===== src/rtl/uart_pkg.sv =====
// Shared UART definitions: the default bit timing used by the Transmitter
// and its scheduler, and the scheduler state encoding.
package uart_pkg;

    localparam int UART_CLKS_PER_BIT = 10416;  // 100 MHz clk, 9600 baud
    localparam int UART_FRAME_BITS   = 10;     // start + 8 data + stop

    typedef enum logic [1:0] {
        IDLE = 2'd0,
        SEND = 2'd1,
        GAP  = 2'd2
    } sched_state_t;

    // Larger of two integers, used when sizing shared counters.
    function automatic int max_int(input int a, input int b);
        return (a > b) ? a : b;
    endfunction

endpackage


===== src/rtl/uart_tx_scheduler_rr_arbiter.sv =====
// Combinational round-robin arbiter: the search starts one past the last
// granted index and wraps, so the most recently served requester has the
// lowest priority.
module rr_arbiter
    import uart_pkg::*;
#(
    parameter int N  = 4,
    parameter int IW = (N > 1) ? $clog2(N) : 1
) (
    input  logic [N-1:0]  req,
    input  logic [IW-1:0] last_grant,
    output logic [N-1:0]  gnt,
    output logic [IW-1:0] gnt_idx,
    output logic          any
);

    logic [IW-1:0] idx_s;

    // Walk the requesters from last_grant+1 with wrap-around; first hit wins.
    always_comb begin
        gnt     = '0;
        gnt_idx = last_grant;
        any     = 1'b0;
        idx_s   = '0;
        for (int k = 1; k <= N; k++) begin
            idx_s = IW'((int'(last_grant) + k) % N);
            if (!any && req[idx_s]) begin
                any          = 1'b1;
                gnt_idx      = idx_s;
                gnt[idx_s]   = 1'b1;
            end else begin
                any = any;
            end
        end
    end

endmodule


===== src/rtl/uart_tx_scheduler.sv =====
// Shares one UART Transmitter between NUM_REQ byte producers. The
// Transmitter has no done flag, so this block times each frame itself:
// Transmit is held high with stable data for exactly one frame, followed by
// a forced idle gap before the next round-robin grant.
module uart_tx_scheduler
    import uart_pkg::*;
#(
    parameter int NUM_REQ      = 4,
    parameter int CLKS_PER_BIT = UART_CLKS_PER_BIT,
    parameter int FRAME_BITS   = UART_FRAME_BITS,
    parameter int GAP_CYCLES   = 2,
    parameter int IW           = (NUM_REQ > 1) ? $clog2(NUM_REQ) : 1
) (
    input  logic                 clk,
    input  logic                 rst,
    input  logic                 enable,
    input  logic [NUM_REQ-1:0]   req_valid,
    input  logic [8*NUM_REQ-1:0] req_data,
    output logic [NUM_REQ-1:0]   req_ready,
    output logic                 tx_transmit,
    output logic [7:0]           tx_data,
    output logic                 busy,
    output logic [IW-1:0]        grant_id,
    output logic [15:0]          frames_sent
);

    localparam int FRAME_CYCLES = FRAME_BITS * CLKS_PER_BIT;
    // One counter times both the frame and the gap, so size it for the longer.
    localparam int CW = max_int(1, $clog2(max_int(FRAME_CYCLES, GAP_CYCLES)));
    localparam logic [CW-1:0] FRAME_LAST = CW'(FRAME_CYCLES - 1);
    localparam logic [CW-1:0] GAP_LAST   = CW'(GAP_CYCLES - 1);

    sched_state_t  state_r;
    sched_state_t  state_nx;
    logic [CW-1:0] cnt_r;
    logic [CW-1:0] cnt_nx;
    logic [7:0]    data_r;
    logic [IW-1:0] grant_r;
    logic [15:0]   frames_r;
    logic          tx_transmit_r;
    logic          busy_r;

    logic [NUM_REQ-1:0] gnt_s;
    logic [IW-1:0]      gnt_idx_s;
    logic               any_s;
    logic               accept_s;
    logic               frame_done_s;

    rr_arbiter #(
        .N  (NUM_REQ),
        .IW (IW)
    ) u_arb (
        .req        (req_valid),
        .last_grant (grant_r),
        .gnt        (gnt_s),
        .gnt_idx    (gnt_idx_s),
        .any        (any_s)
    );

    // Next-state and counter logic; acceptance only happens in IDLE with enable.
    always_comb begin
        state_nx     = state_r;
        cnt_nx       = cnt_r;
        accept_s     = 1'b0;
        frame_done_s = 1'b0;
        case (state_r)
            IDLE: begin
                if (enable && any_s) begin
                    accept_s = 1'b1;
                    state_nx = SEND;
                    cnt_nx   = '0;
                end else begin
                    state_nx = IDLE;
                end
            end
            SEND: begin
                if (cnt_r == FRAME_LAST) begin
                    state_nx     = GAP;
                    cnt_nx       = '0;
                    frame_done_s = 1'b1;
                end else begin
                    cnt_nx = cnt_r + CW'(1);
                end
            end
            GAP: begin
                if (cnt_r == GAP_LAST) begin
                    state_nx = IDLE;
                    cnt_nx   = '0;
                end else begin
                    cnt_nx = cnt_r + CW'(1);
                end
            end
            default: begin
                state_nx = IDLE;
                cnt_nx   = '0;
            end
        endcase
    end

    // State and frame/gap counter registers.
    always_ff @(posedge clk or posedge rst) begin
        if (rst) begin
            state_r <= IDLE;
            cnt_r   <= '0;
        end else begin
            state_r <= state_nx;
            cnt_r   <= cnt_nx;
        end
    end

    // Latch the winner's byte and index on acceptance; later data changes are ignored.
    always_ff @(posedge clk or posedge rst) begin
        if (rst) begin
            data_r  <= 8'h00;
            grant_r <= IW'(NUM_REQ - 1);
        end else if (accept_s) begin
            data_r  <= req_data[8*gnt_idx_s +: 8];
            grant_r <= gnt_idx_s;
        end else begin
            data_r  <= data_r;
            grant_r <= grant_r;
        end
    end

    // Count fully completed frames; wraps naturally at 16 bits.
    always_ff @(posedge clk or posedge rst) begin
        if (rst) begin
            frames_r <= 16'h0000;
        end else if (frame_done_s) begin
            frames_r <= frames_r + 16'd1;
        end else begin
            frames_r <= frames_r;
        end
    end

    // Registered Transmit and busy, decoded from the upcoming state.
    always_ff @(posedge clk or posedge rst) begin
        if (rst) begin
            tx_transmit_r <= 1'b0;
            busy_r        <= 1'b0;
        end else begin
            tx_transmit_r <= (state_nx == SEND);
            busy_r        <= (state_nx != IDLE);
        end
    end

    // Ready must be combinational so a falling enable suppresses the grant in the same cycle.
    assign req_ready   = accept_s ? gnt_s : '0;
    assign tx_transmit = tx_transmit_r;
    assign tx_data     = data_r;
    assign busy        = busy_r;
    assign grant_id    = grant_r;
    assign frames_sent = frames_r;

endmodule


===== config.mk =====
export PLATFORM = asap7
export DESIGN_NAME = uart_tx_scheduler
export DESIGN_NICKNAME = d
export VERILOG_FILES = /design/src/rtl/uart_pkg.sv /design/src/rtl/uart_tx_scheduler_rr_arbiter.sv /design/src/rtl/uart_tx_scheduler.sv
export SDC_FILE = /design/constraint.sdc
export NUM_CORES = 1
export LEC_CHECK = 0
export ABC_AREA = 0
export BUFFER_PORTS_ARGS = -buffer_cell BUFx2_ASAP7_75t_R
export CORE_UTILIZATION = 40
export CORNER = BC
export CTS_BUF_LIST = BUFx8_ASAP7_75t_R BUFx16f_ASAP7_75t_R
export DETAILED_ROUTE_END_ITERATION = 7
export SYNTH_ARGS = -nofsm -noshare
export SYNTH_HDL_FRONTEND = slang
export SYNTH_SLANG_ARGS = --single-unit

===== constraint.sdc =====
# times in ps, capacitances in fF
create_clock -name clk -period 300 [get_ports clk]
set_input_delay 60 -clock clk [delete_from_list [all_inputs] [get_ports clk]]
set_output_delay 60 -clock clk [all_outputs]
set_load 0.5 [all_outputs]

==> results of run 1 <==
==> flip-flops by register name, summed over array words and instances (netlist names) <==
signal	count
state_r	2
cnt_r	17
tx_data	8
busy	1
grant_id	2
frames_sent	16
==> critical path: cells and delay by family, from the launching register on <==
family / cells / cell delay (ps)
xor gates and xnor gates: 1 / 10
DFF: 1 / 54
and+or+nand+nor: 5 / 194
==> cell type report <==
class | instances | area, µm²
sequential | 46 | 17.44
timing repair buffer | 79 | 5.890
tap | 72 | 2.100
multi-input combinational | 182 | 19.26
clock inverter | 3 | 0.2479
inverter | 45 | 1.968
tie | 46 | 2.012
clock buffer | 5 | 0.8748
fill | 538 | 46.79
==> report_power, final <==
part / switching, mW / internal, mW / leakage (nW)
combinational: 0.0258 / 0.0259 / 20.4
sequential: 0.00423 / 0.146 / 4.88
clock: 0.0856 / 0.0816 / 0.940
==> through the flow <==
| stage | cell area (µm²) | power, mW |
|---|---|---|
| after detailed placement | 48.67 | 0.2051 |
| after global placement | 48.67 | 0.2049 |
| after CTS | 49.79 | 0.3709 |
| after floorplan | 41.71 | 0.1896 |
| after global routing | 49.79 | 0.3799 |
| final | 49.79 | 0.3689 |
==> kinds of logic (layout without fill, tap and decap cells) <==
| logic type | Yosys count | count (layout) |
|---|---|---|
| flops | 46 | 46 |
| other cells | 1 | 46 |
| xor+xnor | 14 | 14 |
| compound gates | 72 | 72 |
| simple gates | 96 | 96 |
| buf+inv | 58 | 132 |
==> worst min-delay path by stage <==
stage | startpoint | end | slack, ps | cells past startpoint
after floorplan | frames_sent[2]$_DFFE_PP0P_ | frames_sent[2]$_DFFE_PP0P_ | 41 | 1
after global placement | frames_sent[15]$_DFFE_PP0P_ | frames_sent[15]$_DFFE_PP0P_ | 42 | 2
after detailed placement | frames_sent[15]$_DFFE_PP0P_ | frames_sent[15]$_DFFE_PP0P_ | 42 | 2
after CTS | rst | tx_data[0]$_DFFE_PP0P_ | 33 | 2
after global routing | rst | tx_data[0]$_DFFE_PP0P_ | 32 | 2
final | rst | tx_data[0]$_DFFE_PP0P_ | 32 | 2
==> placed cells by master, fill, tap and decap left out, drive strengths merged <==
| cell type | count |
|---|---|
| AO22 | 5 |
| OA211 | 3 |
| AO222 | 7 |
| TIEHI | 46 |
| OAI21 | 12 |
| OR4 | 13 |
| DFFASRHQN | 46 |
| AO32 | 1 |
| AO221 | 4 |
| BUF | 84 |
| AND5 | 1 |
| AND2 | 31 |
| OA21 | 3 |
| NAND2 | 9 |
| NOR2 | 7 |
| AND3 | 10 |
| AOI21 | 4 |
| AND4 | 7 |
| INV | 48 |
| AOI221 | 1 |
| OR5 | 3 |
| AO21 | 32 |
| OR3 | 11 |
| XNOR2 | 11 |
| OR2 | 3 |
| NOR3 | 1 |
| XOR2 | 3 |
==> routing by layer <==
layer / vias up / share of wire / track usage
M3: 158 / 0.47 / 0.1349
M1: 1176 / - / -
M6: 0 / 0 / 0
M2: 1680 / 0.39 / 0.1583
M4: 61 / 0.071 / 0.01927
M7: - / 0 / 0
M5: 0 / 0.066 / 0.03186
==> results.py, run 1 <==
metrics = {
    "outcome": {
        "outcome": "finished clean",
    },
    "layout": {
        "areaGrowthSynthToFinish_pct": 25.28,
        "antenna_cells_inserted": 0,
        "utilization": 0.5156,
        "final_net_count": 444,
        "share_of_final_layout_standard_cells_stronger_than_drive_strength_1": 0.3596,
        "stdcell_count": 478,
    },
    "synth": {
        "synth_comb_area_leader": "simple AND/OR/NAND/NOR gates",
        "synth.avg_cell_area_um2": 0.1385,
        "synth-seq-cells": 46,
        "synth.top_cell.area_share": 0.4387,
        "synth_area_um2": 39.75,
        "ys_async_sr_fraction": 1.000,
        "yosys-top-cells-count": "46 x DFFASRHQNx1_ASAP7_75t_R, 45 x INVx1_ASAP7_75t_R, 32 x AO21x1_ASAP7_75t_R",
        "biggest_area_contributors_in_the_synthesized_netlist": "DFFASRHQNx1_ASAP7_75t_R 44%, AO21x1_ASAP7_75t_R 7.0%, AND2x2_ASAP7_75t_R 6.8%",
        "synth_xor_area_frac": 0.05723,
        "yosys.area_share.simple": 0.2234,
        "synth_compound_area_frac": 0.2040,
        "ys_types": 30,
        "synthesis.yosys.warnings": 1,
        "yosys.area.top_type": "DFFASRHQNx1_ASAP7_75t_R",
        "synth.most_common_cell": "DFFASRHQNx1_ASAP7_75t_R",
        "synth_seq_area_share": 0.4387,
        "synthesis.instances": 287,
        "synth_ff_type": "DFFASRHQNx1_ASAP7_75t_R",
        "share_of_synthesized_cell_area_in_full_adder_half_adder_and_majority_cells": 0,
    },
    "job": {
        "cap_viol_max_count": 0,
    },
    "clock_network": {
        "cts_repair_resize_count": 0,
        "latest_clock_arrival_within_the_worst_skew_pair_ps": 38,
        "htreeDepth": 2,
        "numCtsBuffers": 5,
        "maximum_clock_insertion_buffer_count": 2,
        "post-cts-setup-buffer-count": 0,
        "clkTransAtPathRegs_ps": 15,
        "clockRootBuffer": "BUFx8_ASAP7_75t_R",
        "post_cts_hold_buffer_count": 0,
        "tritoncts_num_sinks": 46,
        "tritoncts": "built",
    },
    "timing": {
        "timing.final.ws_setup_ps": 25.49,
        "min_period_over_period": 0.9150,
        "final_hold_vios": 0,
        "fin_tns_setup_ps": 0,
        "finalWorstPathRequiredPeriod_ps": 274.5,
        "rsz0062_at_grt": "no",
        "relative_slew_slack": 0.7325,
        "max_clock_skew_ps": 2.518,
        "slew_worst_pin_ps": 85.59,
        "max_freq_mhz": 3643,
        "timing.final.setup_violations": 0,
        "drv_slew": 0,
        "hold_ws_ps": 32.39,
    },
    "setup_path": {
        "worst-setup-path-type": "flop to flop",
        "reg2reg_start": "cnt_r[7]$_DFFE_PP0P_",
        "reg2reg_setup_slack_ps": 25,
        "cp-startpoint": "cnt_r[7]$_DFFE_PP0P_",
        "critPathMaxFanout": 7,
        "critical_path_s_slowest_cell": "DFFASRHQNx1_ASAP7_75t_R",
        "worst-endpoint-required_ps": 323,
        "worst_path_largest_cell_delay_ps": 54,
        "rr_endpoint": "frames_sent[15]$_DFFE_PP0P_",
        "path_common_cell": "OR4x1_ASAP7_75t_R",
        "crit_path_end": "frames_sent[15]$_DFFE_PP0P_",
        "worstPathCellList": "OR4x1 -> OR4x1 -> OR5x1 -> OR5x1 -> OR4x1 -> XNOR2x1",
        "critical_path.startpoint_type": "flop",
        "rr_worst_depth": 6,
        "endpoint_kind": "flop",
        "cp_data_arrival_time_ps": 298,
    },
    "drt": {
        "drt.antenna.violating_nets": 0,
        "drt_wl_total_um": 793,
        "route.m4.wl_um": 56,
        "wl_m3_um": 372,
        "vias": 3075,
        "drc": 0,
        "drt-wirelength-per-cell_um": 1.659,
        "drt_initial_violations": 105,
        "detail_route.wirelength.m2_um": 311,
        "drt-pass1-iter-count": 3,
        "via_per_inst": 6.433,
    },
    "global_routing": {
        "global_route.overflow_total": 0,
        "grt_max_degree": 40,
        "via_count_of_the_first_global_routing_pass": 2895,
        "grt_use_total": 0.06982,
        "grt_first_pass_wirelength_um": 1293,
    },
    "power": {
        "power.static_leakage_nw": 26.26,
        "max-vdd-ir-drop_uv": 3291,
        "power_density_relative_to_cell_area_nw_per_um2": 7409,
    },
    "floorplanning": {
        "initial_utilization": 0.4115,
        "die_w_um": 11.97,
        "fp.coreArea_um2": 96.58,
        "dieArea_um2": 143.2,
        "die_height_um": 11.97,
        "floorplan.io_pins": 71,
        "floorplan.rows": 36,
    },
    "place": {
        "gp_congestion": 0.5302,
        "pre_cts_ws_ps": 31.22,
        "detailed_place_hpwl_um": 608.3,
        "place_inst": 470,
        "port_buffers": 70,
    },
    "hold_path": {
        "worst_hold_path_type": "input port to async pin",
    },
}
(Power assumes the default switching activity.)
==> run 2: changes to the inputs <==
==> constraint.sdc (replaced) <==
# times in ps, capacitances in fF
create_clock -name clk -period 315 [get_ports clk]
set_input_delay 63 -clock clk [delete_from_list [all_inputs] [get_ports clk]]
set_output_delay 63 -clock clk [all_outputs]
set_load 0.5 [all_outputs]
==> run 2 against run 1 <==
Net effect: global-route usage shrank 0.075 points; setup slack improved by 9.0 ps; clock power down 8%; first-iteration DRC count is 19% lower.
==> results.py, run 2 (synthesis gave the netlist of run 1 again) <==
metrics = {
    "global_routing": {
        "global_route.overflow_total": 0,
        "via_count_of_the_first_global_routing_pass": 2793,
        "grt_first_pass_wirelength_um": 1273,
        "grt_max_degree": 24,
        "grt_use_total": 0.06907,
    },
    "hold_path": {
        "worst_hold_path_type": "input port to async pin",
    },
    "drt": {
        "drt_wl_total_um": 781,
        "drt.antenna.violating_nets": 0,
        "drt-wirelength-per-cell_um": 1.644,
        "drt-pass1-iter-count": 3,
        "via_per_inst": 6.255,
        "drc": 0,
        "drt_initial_violations": 85,
        "vias": 2971,
    },
    "layout": {
        "areaGrowthSynthToFinish_pct": 24.50,
        "largest_register_ffs": 17,
        "fillCellCount": 532,
        "max_flop_register": "cnt_r",
        "layout_common_cells": "70 x BUFx2_ASAP7_75t_R, 46 x INVx1_ASAP7_75t_R, 46 x DFFASRHQNx1_ASAP7_75t_R, 46 x TIEHIx1_ASAP7_75t_R, 32 x AO21x1_ASAP7_75t_R",
        "final_net_count": 441,
        "share_of_final_layout_standard_cells_stronger_than_drive_strength_1": 0.3524,
        "utilization": 0.5124,
        "antenna_cells_inserted": 0,
        "design_area_um2": 49.48,
        "mostFrequentLayoutCell": "BUFx2_ASAP7_75t_R",
    },
    "timing": {
        "max_clock_skew_ps": 2.421,
        "hold_ws_ps": 24.88,
        "final_hold_vios": 0,
        "min_period_over_period": 0.8906,
        "max_freq_mhz": 3565,
        "fin_tns_setup_ps": 0,
        "finalWorstPathRequiredPeriod_ps": 280.5,
        "drv_slew": 0,
        "timing.final.setup_violations": 0,
        "relative_slew_slack": 0.7330,
        "rsz0062_at_grt": "no",
        "slew_worst_pin_ps": 85.43,
    },
    "power": {
        "power.static_leakage_nw": 25.81,
        "net_sw_frac": 0.3049,
        "p_int_uw": 240.3,
        "power_frac_comb": 0.143,
        "max-vdd-ir-drop_uv": 2856,
        "p_seq_frac": 0.414,
        "power_switching_uw": 105.4,
        "power_density_relative_to_cell_area_nw_per_um2": 6986,
        "clock_power_share": 0.443,
    },
    "clock_network": {
        "numCtsBuffers": 5,
        "cts_repair_resize_count": 0,
        "latest_clock_arrival_within_the_worst_skew_pair_ps": 37,
        "clockRootBuffer": "BUFx8_ASAP7_75t_R",
        "clkTransAtPathRegs_ps": 14,
        "maximum_clock_insertion_buffer_count": 2,
        "tritoncts_num_sinks": 46,
        "tritoncts": "built",
        "post-cts-setup-buffer-count": 0,
        "post_cts_hold_buffer_count": 0,
        "htreeDepth": 2,
    },
    "setup_path": {
        "worst-setup-path-type": "flop to flop",
        "worst-endpoint-required_ps": 338,
        "endpoint_kind": "flop",
        "critical_path.startpoint_type": "flop",
        "cp_data_arrival_time_ps": 304,
        "critPathMaxFanout": 7,
    },
    "floorplanning": {
        "floorplan.rows": 36,
        "floorplan.io_pins": 71,
        "initial_utilization": 0.4115,
        "fp.coreArea_um2": 96.58,
        "dieArea_um2": 143.2,
        "die_height_um": 11.97,
        "die_w_um": 11.97,
    },
    "job": {
        "cap_viol_max_count": 0,
    },
    "place": {
        "area_post_placement_um2": 48.41,
        "gp_congestion": 0.5331,
        "detailed_place_hpwl_um": 604.3,
        "port_buffers": 70,
    },
    "outcome": {
        "outcome": "finished clean",
    },
}
run 2: cell count changes in the layout (fill, tap and decap cells not counted), sizes merged:
cell / before / now
BUF: 84 / 81
run 2: worst paths after layout:
check	slack, ps	from	end	cells past startpoint
setup / recovery	34	cnt_r[1]$_DFFE_PP0P_	cnt_r[16]$_DFFE_PP0P_	6
hold / removal	25	rst	tx_data[4]$_DFFE_PP0P_	2
setup reg to reg	34	cnt_r[1]$_DFFE_PP0P_	cnt_r[16]$_DFFE_PP0P_	6
hold reg to reg	42	frames_sent[15]$_DFFE_PP0P_	frames_sent[15]$_DFFE_PP0P_	2
max in group asynchronous	228	rst	grant_id[0]$_DFFE_PP1P_	3
min in group clk	42	frames_sent[15]$_DFFE_PP0P_	frames_sent[15]$_DFFE_PP0P_	2
run 2: through the flow:
step,power [mW],instances,setup WS [ps]
5_1_grt,0.3591,475,29.85
3_5_place_dp,0.1958,467,40.16
4_1_cts,0.3477,475,36.79
6_report,0.3457,475,34.47
2_1_floorplan,0.1805,332,36.67
3_3_place_gp,0.1958,467,42.52
run 2: worst max-delay path, stage by stage, from the launching register on:
cell and delay (ps):
DFFASRHQNx1_ASAP7_75t_R 57, OR5x1_ASAP7_75t_R 53, OR4x1_ASAP7_75t_R 41, OR4x1_ASAP7_75t_R 40, OR4x1_ASAP7_75t_R 33, XOR2x2_ASAP7_75t_R 26, AND2x2_ASAP7_75t_R 14
run 2: power groups by stage:
| stage | registers (mW) | clock network [mW] | logic, mW |
|---|---|---|---|
| 6_report | 0.143 | 0.153 | 0.0495 |
| 5_1_grt | 0.143 | 0.164 | 0.0522 |
| 4_1_cts | 0.143 | 0.155 | 0.0496 |
| 3_5_place_dp | 0.146 | 0 | 0.0495 |
| 3_3_place_gp | 0.146 | 0 | 0.0495 |
| 2_1_floorplan | 0.146 | 0 | 0.0347 |
run 2: final cells by class:
cell class,count,area [µm²],share of cell area
repair buffers,76,5.628,0.1137
clock inverters,3,0.2041,0.004125
flip-flops and latches,46,17.44,0.3524
inverters,45,1.968,0.03978
well taps,72,2.100,0.04243
multi-input cells,182,19.26,0.3892
tie cells,46,2.012,0.04066
clock buffers,5,0.8748,0.01768
run 2: layer usage:
metal	up-vias	routed length, µm	track usage	share of wire
M1	1169	-	-	-
M2	1609	307	0.1640	0.39
M3	143	362	0.1290	0.46
M4	50	62	0.01841	0.079
M5	0	48	0.03008	0.061
M6	0	0	0	0
M7	-	0	0	0
==> run 3: changes to the inputs <==
--- a/config.mk
+++ b/config.mk
@@ -7,10 +7,11 @@
 export LEC_CHECK = 0
 export ABC_AREA = 0
 export BUFFER_PORTS_ARGS = -buffer_cell BUFx2_ASAP7_75t_R
-export CORE_UTILIZATION = 40
+export CORE_UTILIZATION = 55
 export CORNER = BC
 export CTS_BUF_LIST = BUFx8_ASAP7_75t_R BUFx16f_ASAP7_75t_R
 export DETAILED_ROUTE_END_ITERATION = 7
+export PLACE_DENSITY = 0.82
 export SYNTH_ARGS = -nofsm -noshare
 export SYNTH_HDL_FRONTEND = slang
 export SYNTH_SLANG_ARGS = --single-unit
==> run 3 against run 2 <==
Net effect: via count rose by 3.9%; hold slack improved by 10 ps; cell count fell by 2.1%; critical endpoint unchanged.
==> results.py, run 3 (synthesis gave the netlist of run 1 again) <==
metrics = {
    "outcome": {
        "outcome": "finished clean",
    },
    "drt": {
        "drt_initial_violations": 50,
        "drc": 0,
        "via_per_inst": 6.639,
        "drt-pass1-iter-count": 4,
        "drt-wirelength-per-cell_um": 1.649,
        "drt_wl_total_um": 767,
        "drt.antenna.violating_nets": 0,
        "vias": 3087,
    },
    "place": {
        "pre_cts_ws_ps": 40.22,
        "place_inst": 457,
        "area_post_placement_um2": 48.11,
        "detailed_place_hpwl_um": 602,
        "gp_congestion": 0.5341,
        "port_buffers": 70,
    },
    "timing": {
        "slew_worst_pin_ps": 128.0,
        "drv_slew": 0,
        "relative_slew_slack": 0.6001,
        "finalWorstPathRequiredPeriod_ps": 278.0,
        "timing.final.ws_setup_ps": 37.04,
        "final_hold_vios": 0,
        "rsz0062_at_grt": "no",
        "fin_tns_setup_ps": 0,
        "min_period_over_period": 0.8824,
        "timing.final.setup_violations": 0,
        "hold_ws_ps": 35.28,
        "max_clock_skew_ps": 2.288,
        "max_freq_mhz": 3598,
    },
    "layout": {
        "share_of_final_layout_standard_cells_stronger_than_drive_strength_1": 0.3548,
        "largest_register_ffs": 17,
        "layout_common_cells": "70 x BUFx2_ASAP7_75t_R, 46 x DFFASRHQNx1_ASAP7_75t_R, 46 x TIEHIx1_ASAP7_75t_R",
        "areaGrowthSynthToFinish_pct": 23.84,
        "design_area_um2": 49.22,
        "final_net_count": 441,
        "stdcell_count": 465,
        "antenna_cells_inserted": 0,
        "max_flop_register": "cnt_r",
        "utilization": 0.6981,
        "mostFrequentLayoutCell": "BUFx2_ASAP7_75t_R",
    },
    "clock_network": {
        "numCtsBuffers": 5,
        "post-cts-setup-buffer-count": 0,
        "cts_repair_resize_count": 0,
        "post_cts_hold_buffer_count": 0,
        "maximum_clock_insertion_buffer_count": 2,
        "clockRootBuffer": "BUFx8_ASAP7_75t_R",
        "clkTransAtPathRegs_ps": 14,
        "tritoncts": "built",
        "tritoncts_num_sinks": 46,
        "latest_clock_arrival_within_the_worst_skew_pair_ps": 37,
        "htreeDepth": 2,
    },
    "global_routing": {
        "global_route.overflow_total": 0,
        "grt_max_degree": 22,
        "grt_use_total": 0.08817,
        "grt_first_pass_wirelength_um": 1281,
        "via_count_of_the_first_global_routing_pass": 2829,
    },
    "floorplanning": {
        "floorplan.io_pins": 71,
        "initial_utilization": 0.5637,
        "dieArea_um2": 110.3,
        "die_w_um": 10.50,
        "fp.coreArea_um2": 70.51,
        "die_height_um": 10.50,
        "floorplan.rows": 31,
    },
    "setup_path": {
        "worst-endpoint-required_ps": 340,
        "cp_data_arrival_time_ps": 303,
        "rr_endpoint": "cnt_r[16]$_DFFE_PP0P_",
        "rr_worst_depth": 6,
        "critPathMaxFanout": 7,
        "critical_path.startpoint_type": "flop",
        "worst-setup-path-type": "flop to flop",
        "endpoint_kind": "flop",
        "reg2reg_setup_slack_ps": 37,
        "reg2reg_start": "cnt_r[1]$_DFFE_PP0P_",
    },
    "power": {
        "max-vdd-ir-drop_uv": 2528,
        "power_density_relative_to_cell_area_nw_per_um2": 7085,
        "power.static_leakage_nw": 25.89,
        "total_power_uw": 348.7,
    },
    "hold_path": {
        "worst_hold_path_type": "input port to async pin",
    },
    "job": {
        "cap_viol_max_count": 0,
    },
}
[run 3: changes by cell type in the layout (fill, tap and decap cells not counted)]
| cell | delta |
|---|---|
| INVx1_ASAP7_75t_R | -1 |
| INVx2_ASAP7_75t_R | +1 |
| INVx4_ASAP7_75t_R | -1 |
| INVx5_ASAP7_75t_R | +1 |
[run 3: layer usage]
| metal | GRT usage | vias up | routed length [µm] |
|---|---|---|---|
| M1 | - | 1168 | - |
| M2 | 0.2075 | 1649 | 277 |
| M3 | 0.1685 | 221 | 370 |
| M4 | 0.02425 | 49 | 81 |
| M5 | 0.03365 | 0 | 37 |
| M6 | 0 | 0 | 0 |
| M7 | 0 | - | 0 |
[run 3: worst max-delay path, stage by stage, from the launching register on]
cell	delay (ps)
DFFASRHQNx1_ASAP7_75t_R	57
OR5x1_ASAP7_75t_R	53
OR4x1_ASAP7_75t_R	41
OR4x1_ASAP7_75t_R	40
OR4x1_ASAP7_75t_R	33
XOR2x2_ASAP7_75t_R	26
AND2x2_ASAP7_75t_R	14
[run 3: worst max path at each step]
stage / from / to / slack [ps]
3_5_place_dp: cnt_r[1]$_DFFE_PP0P_ / cnt_r[16]$_DFFE_PP0P_ / 40
5_1_grt: cnt_r[1]$_DFFE_PP0P_ / cnt_r[16]$_DFFE_PP0P_ / 32
6_report: cnt_r[1]$_DFFE_PP0P_ / cnt_r[16]$_DFFE_PP0P_ / 37
4_1_cts: cnt_r[0]$_DFFE_PP0P_ / cnt_r[16]$_DFFE_PP0P_ / 39
3_3_place_gp: cnt_r[1]$_DFFE_PP0P_ / cnt_r[16]$_DFFE_PP0P_ / 43
2_1_floorplan: req_valid[1] / req_ready[2] / 37
[run 3: cell type report]
type	count	area, µm²
fillers	386	21.29
multi-input cells	182	19.26
flip-flops and latches	46	17.44
repair buffers	76	5.628
tie cells	46	2.012
inverters	45	1.968
well taps	62	1.808
clock buffers	5	0.8748
clock inverters	3	0.2333
[run 3: report_power, final]
group	internal (mW)	switching [mW]	total (mW)
combinational	0.0253	0.0249	0.0503
clock	0.0773	0.0783	0.156
sequential	0.139	0.00412	0.143
total	0.241	0.107	0.349
